`src/rtl/lif_spike_decoder.sv`:
```
`timescale 1ns/1ps
// -----------------------------------------------------------------------------
// lif_spike_decoder
//
// Receive-side decoder for the LIF neuron's 1-bit spike train. Turns the spike
// train back into two numbers:
//   * a windowed firing rate (spike count over the last completed window of
//     L = 32 << window_sel enabled cycles), and
//   * an inter-spike interval (enabled cycles between the last two events).
// Each result has a registered one-cycle valid strobe.
//
// Parameters
//   CNT_W     : width of rate/isi outputs and their counters (saturate at
//               2^CNT_W-1).
//   EDGE_MODE : 1 = an event is a rising edge of spike,
//               0 = an event is every cycle spike is high.
//
// Ports
//   clk        : system clock, all state on rising edge
//   rst_n      : asynchronous active-low reset
//   ena        : enable; low freezes counters/window and ignores spike
//   spike      : spike train, synchronous to clk
//   window_sel : rate window select, sampled only at window boundaries
//   rate       : spike count of the last completed window (saturating)
//   rate_valid : one-cycle strobe, rate updated
//   rate_sat   : last completed window's count saturated
//   isi        : cycles between the last two events (saturating)
//   isi_valid  : one-cycle strobe, isi updated (not on the first event)
// -----------------------------------------------------------------------------
module lif_spike_decoder #(
  parameter int CNT_W     = 8,
  parameter bit EDGE_MODE = 1'b1
) (
  input  logic             clk,
  input  logic             rst_n,
  input  logic             ena,
  input  logic             spike,
  input  logic [1:0]       window_sel,
  output logic [CNT_W-1:0] rate,
  output logic             rate_valid,
  output logic             rate_sat,
  output logic [CNT_W-1:0] isi,
  output logic             isi_valid
);

  // The longest window is 256 cycles, so the window counter is 8 bits
  // regardless of CNT_W.
  localparam int WCNT_W = 8;
  localparam logic [CNT_W-1:0] CNT_MAX = {CNT_W{1'b1}};

  // State registers
  logic              spike_q_reg;
  logic [WCNT_W-1:0] wcnt_reg,      wcnt_next;
  logic [CNT_W-1:0]  spike_cnt_reg, spike_cnt_next;
  logic              cnt_sat_reg,   cnt_sat_next;
  logic [1:0]        sel_q_reg,     sel_q_next;
  logic [CNT_W-1:0]  isi_cnt_reg,   isi_cnt_next;
  logic              have_prev_reg, have_prev_next;
  logic [CNT_W-1:0]  rate_reg,      rate_next;
  logic              rate_valid_reg, rate_valid_next;
  logic              rate_sat_reg,  rate_sat_next;
  logic [CNT_W-1:0]  isi_reg,       isi_next;
  logic              isi_valid_reg, isi_valid_next;

  logic       evt;
  logic       win_last;
  logic [3:0] win_end_hit;

  function automatic logic [CNT_W-1:0] sat_inc(input logic [CNT_W-1:0] v);
    sat_inc = (v == CNT_MAX) ? CNT_MAX : v + CNT_W'(1);
  endfunction

  // In edge mode a spike already high when ena rises counts only if it was
  // low on the previous cycle, because spike_q keeps tracking during ena=0.
  assign evt = EDGE_MODE ? (spike & ~spike_q_reg) : spike;

  // One comparator per window length; only the one matching the latched
  // select can fire, so a mid-window window_sel change cannot cut a window.
  generate
    for (genvar gi = 0; gi < 4; gi++) begin : g_win_end
      localparam logic [WCNT_W-1:0] LAST = WCNT_W'((32 << gi) - 1);
      assign win_end_hit[gi] = (sel_q_reg == 2'(gi)) && (wcnt_reg == LAST);
    end
  endgenerate

  assign win_last = |win_end_hit;

  always_comb begin
    wcnt_next       = wcnt_reg;
    spike_cnt_next  = spike_cnt_reg;
    cnt_sat_next    = cnt_sat_reg;
    sel_q_next      = sel_q_reg;
    isi_cnt_next    = isi_cnt_reg;
    have_prev_next  = have_prev_reg;
    rate_next       = rate_reg;
    rate_sat_next   = rate_sat_reg;
    isi_next        = isi_reg;
    rate_valid_next = 1'b0;
    isi_valid_next  = 1'b0;

    if (ena) begin
      // ---------------- rate window ----------------
      if (win_last) begin
        // An event on the closing cycle still belongs to this window.
        if ((spike_cnt_reg == CNT_MAX) && evt) begin
          rate_next     = CNT_MAX;
          rate_sat_next = 1'b1;
        end else begin
          rate_next     = spike_cnt_reg + CNT_W'(evt);
          rate_sat_next = cnt_sat_reg;
        end
        rate_valid_next = 1'b1;
        spike_cnt_next  = '0;
        cnt_sat_next    = 1'b0;
        wcnt_next       = '0;
        sel_q_next      = window_sel;
      end else begin
        wcnt_next = wcnt_reg + WCNT_W'(1);
        if (evt) begin
          if (spike_cnt_reg == CNT_MAX) begin
            cnt_sat_next = 1'b1;
          end else begin
            spike_cnt_next = spike_cnt_reg + CNT_W'(1);
          end
        end
      end

      // ---------------- inter-spike interval ----------------
      if (evt) begin
        isi_next       = sat_inc(isi_cnt_reg);
        isi_valid_next = have_prev_reg;
        isi_cnt_next   = '0;
        have_prev_next = 1'b1;
      end else begin
        isi_cnt_next = sat_inc(isi_cnt_reg);
      end
    end
  end

  always_ff @(posedge clk or negedge rst_n) begin
    if (!rst_n) begin
      spike_q_reg    <= 1'b0;
      wcnt_reg       <= '0;
      spike_cnt_reg  <= '0;
      cnt_sat_reg    <= 1'b0;
      sel_q_reg      <= '0;
      isi_cnt_reg    <= '0;
      have_prev_reg  <= 1'b0;
      rate_reg       <= '0;
      rate_valid_reg <= 1'b0;
      rate_sat_reg   <= 1'b0;
      isi_reg        <= '0;
      isi_valid_reg  <= 1'b0;
    end else begin
      spike_q_reg    <= spike;
      wcnt_reg       <= wcnt_next;
      spike_cnt_reg  <= spike_cnt_next;
      cnt_sat_reg    <= cnt_sat_next;
      sel_q_reg      <= sel_q_next;
      isi_cnt_reg    <= isi_cnt_next;
      have_prev_reg  <= have_prev_next;
      rate_reg       <= rate_next;
      rate_valid_reg <= rate_valid_next;
      rate_sat_reg   <= rate_sat_next;
      isi_reg        <= isi_next;
      isi_valid_reg  <= isi_valid_next;
    end
  end

  assign rate       = rate_reg;
  assign rate_valid = rate_valid_reg;
  assign rate_sat   = rate_sat_reg;
  assign isi        = isi_reg;
  assign isi_valid  = isi_valid_reg;

endmodule

```
`config.mk`:
```
export PLATFORM = asap7
export DESIGN_NAME = lif_spike_decoder
export DESIGN_NICKNAME = d
export VERILOG_FILES = /design/src/rtl/lif_spike_decoder.sv
export SDC_FILE = /design/constraint.sdc
export NUM_CORES = 1
export LEC_CHECK = 0
export ABC_AREA = 1
export BUFFER_PORTS_ARGS = -buffer_cell BUFx2_ASAP7_75t_R
export CORE_ASPECT_RATIO = 0.6
export CORE_MARGIN = 1
export CORE_UTILIZATION = 65
export CORNER = TC
export DETAILED_ROUTE_END_ITERATION = 8
export HOLD_SLACK_MARGIN = 10.0
export PLACE_DENSITY = 0.92
export SLEW_MARGIN = 20
export SYNTH_ARGS = -nofsm -noshare
export SYNTH_HDL_FRONTEND = slang
export SYNTH_SLANG_ARGS = --single-unit
```
`constraint.sdc`:
```
# times in ps, capacitances in fF
create_clock -name clk -period 610 [get_ports clk]
set_clock_uncertainty 15 [all_clocks]
set_input_delay 91.5 -clock clk [delete_from_list [all_inputs] [get_ports clk]]
set_output_delay 91.5 -clock clk [all_outputs]
set_load 2 [all_outputs]
```
## Yosys cells after proc, flatten, opt, wreduce, memory -nomap -nowiden

Index checks and enable logic that the tools add are counted.

- Bits in registers: 48
- Latch bits: 0
- Memory bits (writable): 0
- Memory bits (read-only): 0
- Input bits: 6
- Output and inout bits: 19
- Word-level logic and storage cells: 56
- Memories: 0

- Add/subtract/negate cells: 4
- Multipliers: 0
- Div/mod/pow operators: 0
- Order comparisons: 0
- Equality and inequality tests: 10
- Shifts and indexed selects: 0
- Muxes and demuxes: 15
- Bitwise logic cells: 2
- Reduce and logical (&&, ||, !) cells: 13

Operator list:

| kind | number |
|---|---|
| 8-bit 2-to-1 mux | 7 |
| 8-bit by 1-bit adder with 8-bit output, second input constant | 3 |
| 8-bit equality test, second input constant | 3 |
| 8-bit by 1-bit adder with 8-bit output | 1 |
| 8-bit by 5-bit equality test with 1-bit output, second input constant | 1 |
| 8-bit by 6-bit equality test with 1-bit output, second input constant | 1 |
| 8-bit by 7-bit equality test with 1-bit output, second input constant | 1 |
| 1-bit 2-to-1 mux | 8 |
| 3-bit AND reduction | 2 |
| 1-bit logical AND | 5 |
| 2-bit equality test, second input constant | 2 |
| 2-bit AND reduction | 2 |
| 2-bit nonzero test | 2 |
| 4-bit OR reduction | 1 |
| 2-bit by 1-bit equality test with 1-bit output, second input constant | 1 |
| 2-bit logical NOT | 1 |
| 2-bit inequality test, second input constant | 1 |
| 1-bit bitwise AND | 1 |
| 1-bit NOT | 1 |

## Depth between registers and ports, before layout

Gate-level depths: netlist of run 1.

- Depth after elaboration: 5
- Gate-level depth with buffers: 9

## Least setup slack after synthesis of run 1

OpenSTA, ideal clock, no wires.

- Path kind: register to register
- Start point: register wcnt_reg[6]
- End point: register spike_cnt_reg[6]
- Data arrival time: 261.5 ps
- Data required time: 573.4 ps
- Path slack: 311.9 ps
- Cell stages (with the launch flop): 9
- Buffers on the path: 1
- Period minus slack after synthesis: 298.1 ps
- Cells stage by stage: DFFASRHQNx1 -> NAND2x2 -> NOR2x2 -> INVx2 -> AOI21x1 -> OAI21x1 -> BUFx6f -> NAND3x1 -> NAND2x2

- Cells in the longest elaborated chain, start to end: 5
- Elaborated cells on any way between the ends: 13

Ends and longest elaborated chain:

| item | line | RTL |
|---|---|---|
| start: declaration | 53 | `logic [WCNT_W-1:0] wcnt_reg, wcnt_next;` |
| start signal: assignment | 156 | `wcnt_reg <= wcnt_next;` |
| 8-bit by 5-bit equality test with 1-bit output (tied with other cells) | 82 | `assign win_end_hit[gi] = (sel_q_reg == 2'(gi)) && (wcnt_reg == LAST);` |
| 1-bit logical AND | 82 |  |
| 4-bit OR reduction (*) | 86 | `assign win_last = \|win_end_hit;` |
| 2-bit inequality test (no source line) or 2-bit nonzero test (tied branches) | - |  |
| 3-bit AND reduction (no source line) | - |  |
| end signal: assignment | 157 | `spike_cnt_reg <= spike_cnt_next;` |
| end: declaration | 54 | `logic [CNT_W-1:0] spike_cnt_reg, spike_cnt_next;` |

Mark *: on every way between the ends. The rest lies on a longest branch, timed or not.
A chain may end at the register's enable or synchronous reset.

## Final worst setup path of run 1

- Start point: register wcnt_reg[1]
- End point: register rate_reg[4] (netlist: rate[4])

- Cells in the longest elaborated chain, start to end: 4
- Elaborated cells on any way between the ends: 10

Ends and longest elaborated chain:

| item | line | RTL |
|---|---|---|
| 8-bit by 5-bit equality test with 1-bit output (tied with other cells) | 82 |  |
| 1-bit logical AND | 82 |  |
| 4-bit OR reduction (*) | 86 |  |
| 2-bit AND reduction (no source line) (*) | - |  |
| end signal: assignment | 162 | `rate_reg <= rate_next;` |
| end: declaration | 59 | `logic [CNT_W-1:0] rate_reg, rate_next;` |

Marked as above.

==> impl_results.md, run 1 <==
* Critical R2R Capture: rate[4]$_DFFE_PN0P_
* TNS Setup at 0 ps
* Seq. cell area at 18.2 µm²
* Initial Util at 0.670
* Wl on M2 at approximately 270 µm
* Share of flip-flops with an asynchronous set or reset at 1.00
* TritonCTS clock tree: done
* Die Footprint at between 100 and 150 µm²
* Post-Route WL at approximately 660 µm
* Total GRT Usage at 0.0813
* Final net count at ~380
* Hold Path Depth at 1
* Post-DP HPWL at about 520 µm
* Post-CTS sizing at 0
* Crit. End Element: flip-flop
* Fin crit period at 372 ps
* Worst-path cell chain: NOR2x2, NAND2x2, NOR2x1, OAI21x1, AOI21x1, BUFx3, OAI21x1, NAND2x2
* Yosys warns at 1
* PortBufs at 24
* Top FF cell, synth: DFFASRHQNx1
* Reg clk slew, reported paths at about 46 ps
* P_sw at 0.129 mW
* Wire length per cell at 1.58 µm
* Max IR drop VDD at 4.95 mV
* Critical-path top delay cell: DFFASRHQNx1
* Rows at 23
* Power per cell area at between 6000 and 7000 nW/µm²
* DR vias/cell at around 6.2
* Violation count after the first detailed-route iteration at 45
* Drt pass-1 iters at 3
* Slew Viols, Final at 0
* ANT nets after route at 0
* Logic pwr share at 0.426
* Boundary Pins at 25
* Crit Path Max Fanout at 25
* Critical Path AT at a little under 400 ps
* Syn_area_per_cell at 0.146 µm²
* Post-CTS setup buffers at 0
* CTS buffer count at 5
* Startpoint Class: flip-flop
* Reg-to-reg startpoint: wcnt_reg[1]$_DFFE_PN0P_
* #FFs+latches synth at 48
* Die H at between 8 and 9 µm
* Largest net degree at the start of global routing at 49
* Switching share of power at 0.399
* CP Class: reg -> reg
* Fillers at around 300
* Lkg Pwr at roughly 32 nW
* CTS Sinks at 48
* Worst-case clock buffer depth at 2
* DR WL M3 at 292 µm
* Finish-stage setup viols at 0
* Status: completed
* Slew @ Worst Pin at ~210 ps
* GPL Wtd Cong at about 0.54
* Synth Cell Area at 43.8 µm²
* Final Hold Viols at 0
* Pint at between 0.15 and 0.2 mW
* Antenna cell count at 0
* Fraction of layout cells with a size suffix above 1 at 0.237
* Unrepaired setup endpoints after global routing: false
* Critical Path Max Stage Delay at roughly 85 ps
* Grt total ovfl at 0
* Clock root cell: BUFx2
* Hold Startpoint: spike
* Layout overhead on the synthesized area at 12.3%
* Min-Delay Path Class: in -> reg
* Slew HR at 0.338
* Clock latency on the worst-skew pair at slightly below 60 ps
* Tcrit/Tclk final at 0.609
* Max_cap viols at 0
* First-pass GRT wire length at around 1100 µm
* Sequential cell area fraction in the yosys report at 0.415
* Hold Path End: spike_q_reg$_DFF_PN0_
* CP required at about 630 ps
* Via count at 2,603
* M4 Routed Length at 79 µm
* Max Clk Rate at 2.69 GHz
* DR DRC count at 0
* Synthesized instance count at roughly 300
* CTS H-tree depth at 2
* FF-to-FF path depth at 8
* R2r setup slk at 238 ps
* Core Footprint at between 60 and 70 µm²
* Commonest non-fill, non-tap cells in the layout: 48 x DFFASRHQNx1, 48 x TIEHIx1, 44 x INVx1, 40 x NOR2x1, 34 x OAI21x1
* Footprint of the multi-input gates at around 23 µm²
* Unique masters post-synth at 30
* Clock power share at 0.164
* CTS Hold Buffers Added at 0
* Vias in the first global route at roughly 2,300
* Layout Utilization at 0.752
* Die Span X at around 13 µm
* Flop pwr share at 0.410
[cell families after synthesis]
logic type / Yosys count / share of synthesized area
buffers and inverters: 55 / 0.0652
xor gates and xnor gates: 20 / 0.0732
DFF: 48 / 0.415
AOI/OAI and AO/OA: 57 / 0.149
and+or+nand+nor: 118 / 0.296
other: 1 / 0.000999
[layer usage]
metal	global-route usage	share of wire
M2	0.216	0.42
M3	0.146	0.44
M4	0.0238	0.12
M5	0.0136	0.017
M6	0	0
M7	0	0
[layout make-up]
type / count / share of cell area
clock inverter: 1 / 0.00237
timing repair buffer: 25 / 0.0374
inverter: 47 / 0.0436
multi-input combinational: 195 / 0.462
clock buffer: 7 / 0.0151
tap: 46 / 0.0273
tie: 48 / 0.0427
sequential: 48 / 0.370
[metrics by stage]
stage | hold WS, ps | power, mW | worst slack, ps | area, µm² | instances
6_report | 15.0 | 0.323 | 238 | 49.2 | 417
4_1_cts | 13.9 | 0.324 | 241 | 49.2 | 417
3_3_place_gp | 41.9 | 0.270 | 200 | 48.3 | 409
5_1_grt | 10.9 | 0.334 | 227 | 49.2 | 417
3_5_place_dp | 42.5 | 0.273 | 191 | 48.3 | 409
2_1_floorplan | 39.8 | 0.252 | 312 | 45.9 | 346
[cells in the mapped netlist, drive strengths merged, types with 4 or more instances]
master     instances  area (µm²)
OAI21             34        3.97
XOR2              16        2.57
AND2               5       0.437
NOR2              44        4.08
DFFASRHQN         48        18.2
AOI21             13        1.52
INV               47        2.14
NOR3               5       0.933
NAND3             12        1.92
AO21               5       0.437
XNOR2              4       0.642
BUF                8       0.714
OR2                4       0.350
NAND2             42        4.43
[worst max-delay path: cells and delay by family (launching register included)]
| kind | cells | cell delay [ps] |
|---|---|---|
| DFF | 1 | 85 |
| and+or+nand+nor | 4 | 82 |
| buffers and inverters | 1 | 66 |
| AOI/OAI and AO/OA | 3 | 92 |
[worst max path at each step]
stage                              endpoint  cells after the start                     from
2_1_floorplan  spike_cnt_reg[6]$_DFFE_PN0P_                      8  wcnt_reg[6]$_DFFE_PN0P_
3_3_place_gp   spike_cnt_reg[6]$_DFFE_PN0P_                      6                      ena
3_5_place_dp   spike_cnt_reg[6]$_DFFE_PN0P_                      6                      ena
4_1_cts                 rate[4]$_DFFE_PN0P_                      8  wcnt_reg[1]$_DFFE_PN0P_
5_1_grt                 rate[6]$_DFFE_PN0P_                      8  wcnt_reg[1]$_DFFE_PN0P_
6_report                rate[4]$_DFFE_PN0P_                      8  wcnt_reg[1]$_DFFE_PN0P_
[power by group through the flow]
stage | Clock, mW | Combinational [mW] | Sequential, mW
floorplan | 0 | 0.119 | 0.133
global placement | 0 | 0.135 | 0.135
detailed placement | 0 | 0.137 | 0.135
CTS | 0.0538 | 0.138 | 0.132
global route | 0.0561 | 0.144 | 0.134
finish | 0.0530 | 0.137 | 0.132
Power figures use the tool's default switching activity.
==> run 2, diff against run 1 <==
--- a/config.mk
+++ b/config.mk
@@ -9,11 +9,11 @@
 export BUFFER_PORTS_ARGS = -buffer_cell BUFx2_ASAP7_75t_R
 export CORE_ASPECT_RATIO = 0.6
 export CORE_MARGIN = 1
-export CORE_UTILIZATION = 65
+export CORE_UTILIZATION = 60
 export CORNER = TC
 export DETAILED_ROUTE_END_ITERATION = 8
 export HOLD_SLACK_MARGIN = 10.0
-export PLACE_DENSITY = 0.92
+export PLACE_DENSITY = 0.86
 export SLEW_MARGIN = 20
 export SYNTH_ARGS = -nofsm -noshare
 export SYNTH_HDL_FRONTEND = slang
==> constraint.sdc (replaced) <==
# times in ps, capacitances in fF
create_clock -name clk -period 360 [get_ports clk]
set_clock_uncertainty 15 [all_clocks]
set_input_delay 54 -clock clk [delete_from_list [all_inputs] [get_ports clk]]
set_output_delay 54 -clock clk [all_outputs]
set_load 2 [all_outputs]
==> run 2 against run 1 <==
Register-to-register slack lost 200 ps. Non-clock buffer count up 9. Worst hold slack better by 0.69 ps. Sequential power increased by 70%. Critical path depth unchanged.
==> impl_results.md, run 2 (synthesized netlist as in run 1, its figures left out) <==
* Status: completed (unchanged)
* Power per cell area at 10,900 nW/µm² (was 6560 nW/µm²)
* Clock latency on the worst-skew pair at 58 ps (about the same)
* Worst-case clock buffer depth at 2 (unchanged)
* Slew @ Worst Pin at 217 ps (was 212 ps)
* Final net count at 385 (was 376)
* Critical Path AT at 344 ps (was 396 ps)
* Die Footprint at 112 µm² (was 105 µm²)
* Commonest non-fill, non-tap cells in the layout: 48 x DFFASRHQNx1, 48 x TIEHIx1, 44 x INVx1, 40 x NOR2x1, 34 x OAI21x1 (unchanged)
* Layout overhead on the synthesized area at 14.4% (was 12.3%)
* Finished Layout Cells at 428 (was 417)
* TNS Setup at 0 ps (unchanged)
* Max_cap viols at 0 (unchanged)
* Tcrit/Tclk final at 0.881 (was 0.609)
* Core Footprint at 71.0 µm² (was 65.4 µm²)
* Rows at 24 (was 23)
* Reg clk slew, reported paths at 28 ps (was 46 ps)
* Reg-to-reg startpoint: wcnt_reg[1]$_DFFE_PN0P_ (unchanged)
* Largest net degree at the start of global routing at 49 (unchanged)
* Die Span X at 13.0 µm (was 12.6 µm)
* Post-Route WL at 648 µm (was 657 µm)
* GPL Wtd Cong at 0.553 (was 0.540)
* Post-DP HPWL at 508 µm (was 517 µm)
* Min-Delay Path Class: in -> async (was in -> reg)
* Startpoint Class: flip-flop (unchanged)
* Post-CTS setup buffers at 0 (unchanged)
* Inst Count DP at 416 (was 409)
* CP Launch Point: wcnt_reg[1]$_DFFE_PN0P_ (unchanged)
* DR DRC count at 0 (unchanged)
* DR vias/cell at 6.07 (was 6.24)
* FF-to-FF path depth at 8 (unchanged)
* Finish-stage setup viols at 0 (unchanged)
* Boundary Pins at 25 (unchanged)
* Total GRT Usage at 0.0746 (was 0.0813)
* CTS buffer count at 5 (unchanged)
* Unrepaired setup endpoints after global routing: false (unchanged)
* Wire length per cell at 1.51 µm (was 1.58 µm)
* CP Class: reg -> reg (unchanged)
* Antenna cell count at 0 (unchanged)
* Final Hold Viols at 0 (unchanged)
* CTS H-tree depth at 2 (unchanged)
* First-pass GRT wire length at 1090 µm (was 1110 µm)
* Drt pass-1 iters at 2 (was 3)
* Via count at 2,600 (was 2,603)
* Max Clk Rate at 3.15 GHz (was 2.69 GHz)
* Crit Path Max Fanout at 14 (was 25)
* ANT nets after route at 0 (unchanged)
* Critical R2R Capture: rate[4]$_DFFE_PN0P_ (unchanged)
* CP endpoint: rate[4]$_DFFE_PN0P_ (unchanged)
* DR WL M3 at 276 µm (was 292 µm)
* Footprint of the multi-input gates at 22.7 µm² (unchanged)
* Slew Viols, Final at 0 (unchanged)
* Wl on M2 at 285 µm (was 274 µm)
* Post-CTS sizing at 0 (unchanged)
* CP required at 387 ps (was 635 ps)
* Max IR drop VDD at 5.67 mV (was 4.95 mV)
* Grt total ovfl at 0 (unchanged)
* R2r setup slk at 43 ps (was 238 ps)
* Crit. End Element: flip-flop (unchanged)
* Clock root cell: BUFx4 (was BUFx2)
* Vias in the first global route at 2,311 (was 2,330)
* TritonCTS clock tree: done (unchanged)
* Total chip power at 0.547 mW (was 0.323 mW)
* Die H at 8.62 µm (was 8.36 µm)
* CTS Sinks at 48 (unchanged)
* Initial Util at 0.617 (was 0.670)
* Lkg Pwr at 33.8 nW (was 32.1 nW)
* M4 Routed Length at 72 µm (was 79 µm)
* Fraction of layout cells with a size suffix above 1 at 0.255 (was 0.237)
* Fin crit period at 317 ps (was 372 ps)
* Violation count after the first detailed-route iteration at 32 (was 45)
* Seq. cell area at 18.2 µm² (unchanged)
* Fillers at 346 (was 295)
* PortBufs at 24 (unchanged)
* Slew HR at 0.323 (was 0.338)
## run 2: power breakdown
group / internal [mW] / total, mW / switching, mW
Sequential: 0.183 / 0.224 / 0.0403
Combinational: 0.111 / 0.235 / 0.124
Clock: 0.0386 / 0.0884 / 0.0498
Total: 0.332 / 0.547 / 0.215
## run 2: worst min-delay path by stage
stage / depth (start not counted) / startpoint / end
final: 1 / rst_n / isi[5]$_DFFE_PN0P_
after global routing: 3 / spike / spike_q_reg$_DFF_PN0_
after CTS: 3 / spike / spike_q_reg$_DFF_PN0_
after detailed placement: 1 / rate[1]$_DFFE_PN0P_ / rate[1]$_DFFE_PN0P_
after global placement: 1 / rate[7]$_DFFE_PN0P_ / rate[7]$_DFFE_PN0P_
after floorplan: 0 / rst_n / cnt_sat_reg$_DFFE_PN0P_
## run 2: worst max-delay path, cell delays in order, from the launching register on
cell         delay, ps
DFFASRHQNx1         79
NOR2x2              23
NAND2x2             20
NOR2x1              23
OAI21x1             20
AOI21x1             43
BUFx6f              40
OAI21x1             20
NAND2x2             13
## run 2: timing repair
action	in CTS	in global routing
hold buffers	4	0
setup endpoints to repair	0	0
hold endpoints to repair	3	0
## run 2: cell type report
cell class                      count  share of cell area
Tap cell                           48              0.0279
Sequential cell                    48               0.363
Timing Repair Buffer               34              0.0547
Tie cell                           48              0.0419
Inverter                           47              0.0428
Clock inverter                      1             0.00175
Multi-Input combinational cell    195               0.453
Clock buffer                        7              0.0151
## run 2: per-layer routing
metal / global-route usage / part of all wire
M7: 0 / 0
M6: 0 / 0
M5: 0.0166 / 0.020
M4: 0.0238 / 0.11
M3: 0.122 / 0.43
M2: 0.208 / 0.44
## run 2: metrics by stage
step	area, µm²	utilization	hold slack [ps]	worst slack, ps
2_1_floorplan	45.9	-	17.8	61.9
3_3_place_gp	49.0	0.690	41.1	47.6
3_5_place_dp	49.0	0.690	42.1	44.8
4_1_cts	50.1	0.706	15.4	43.1
5_1_grt	50.1	0.706	15.0	32.5
6_report	50.1	0.706	15.7	42.9
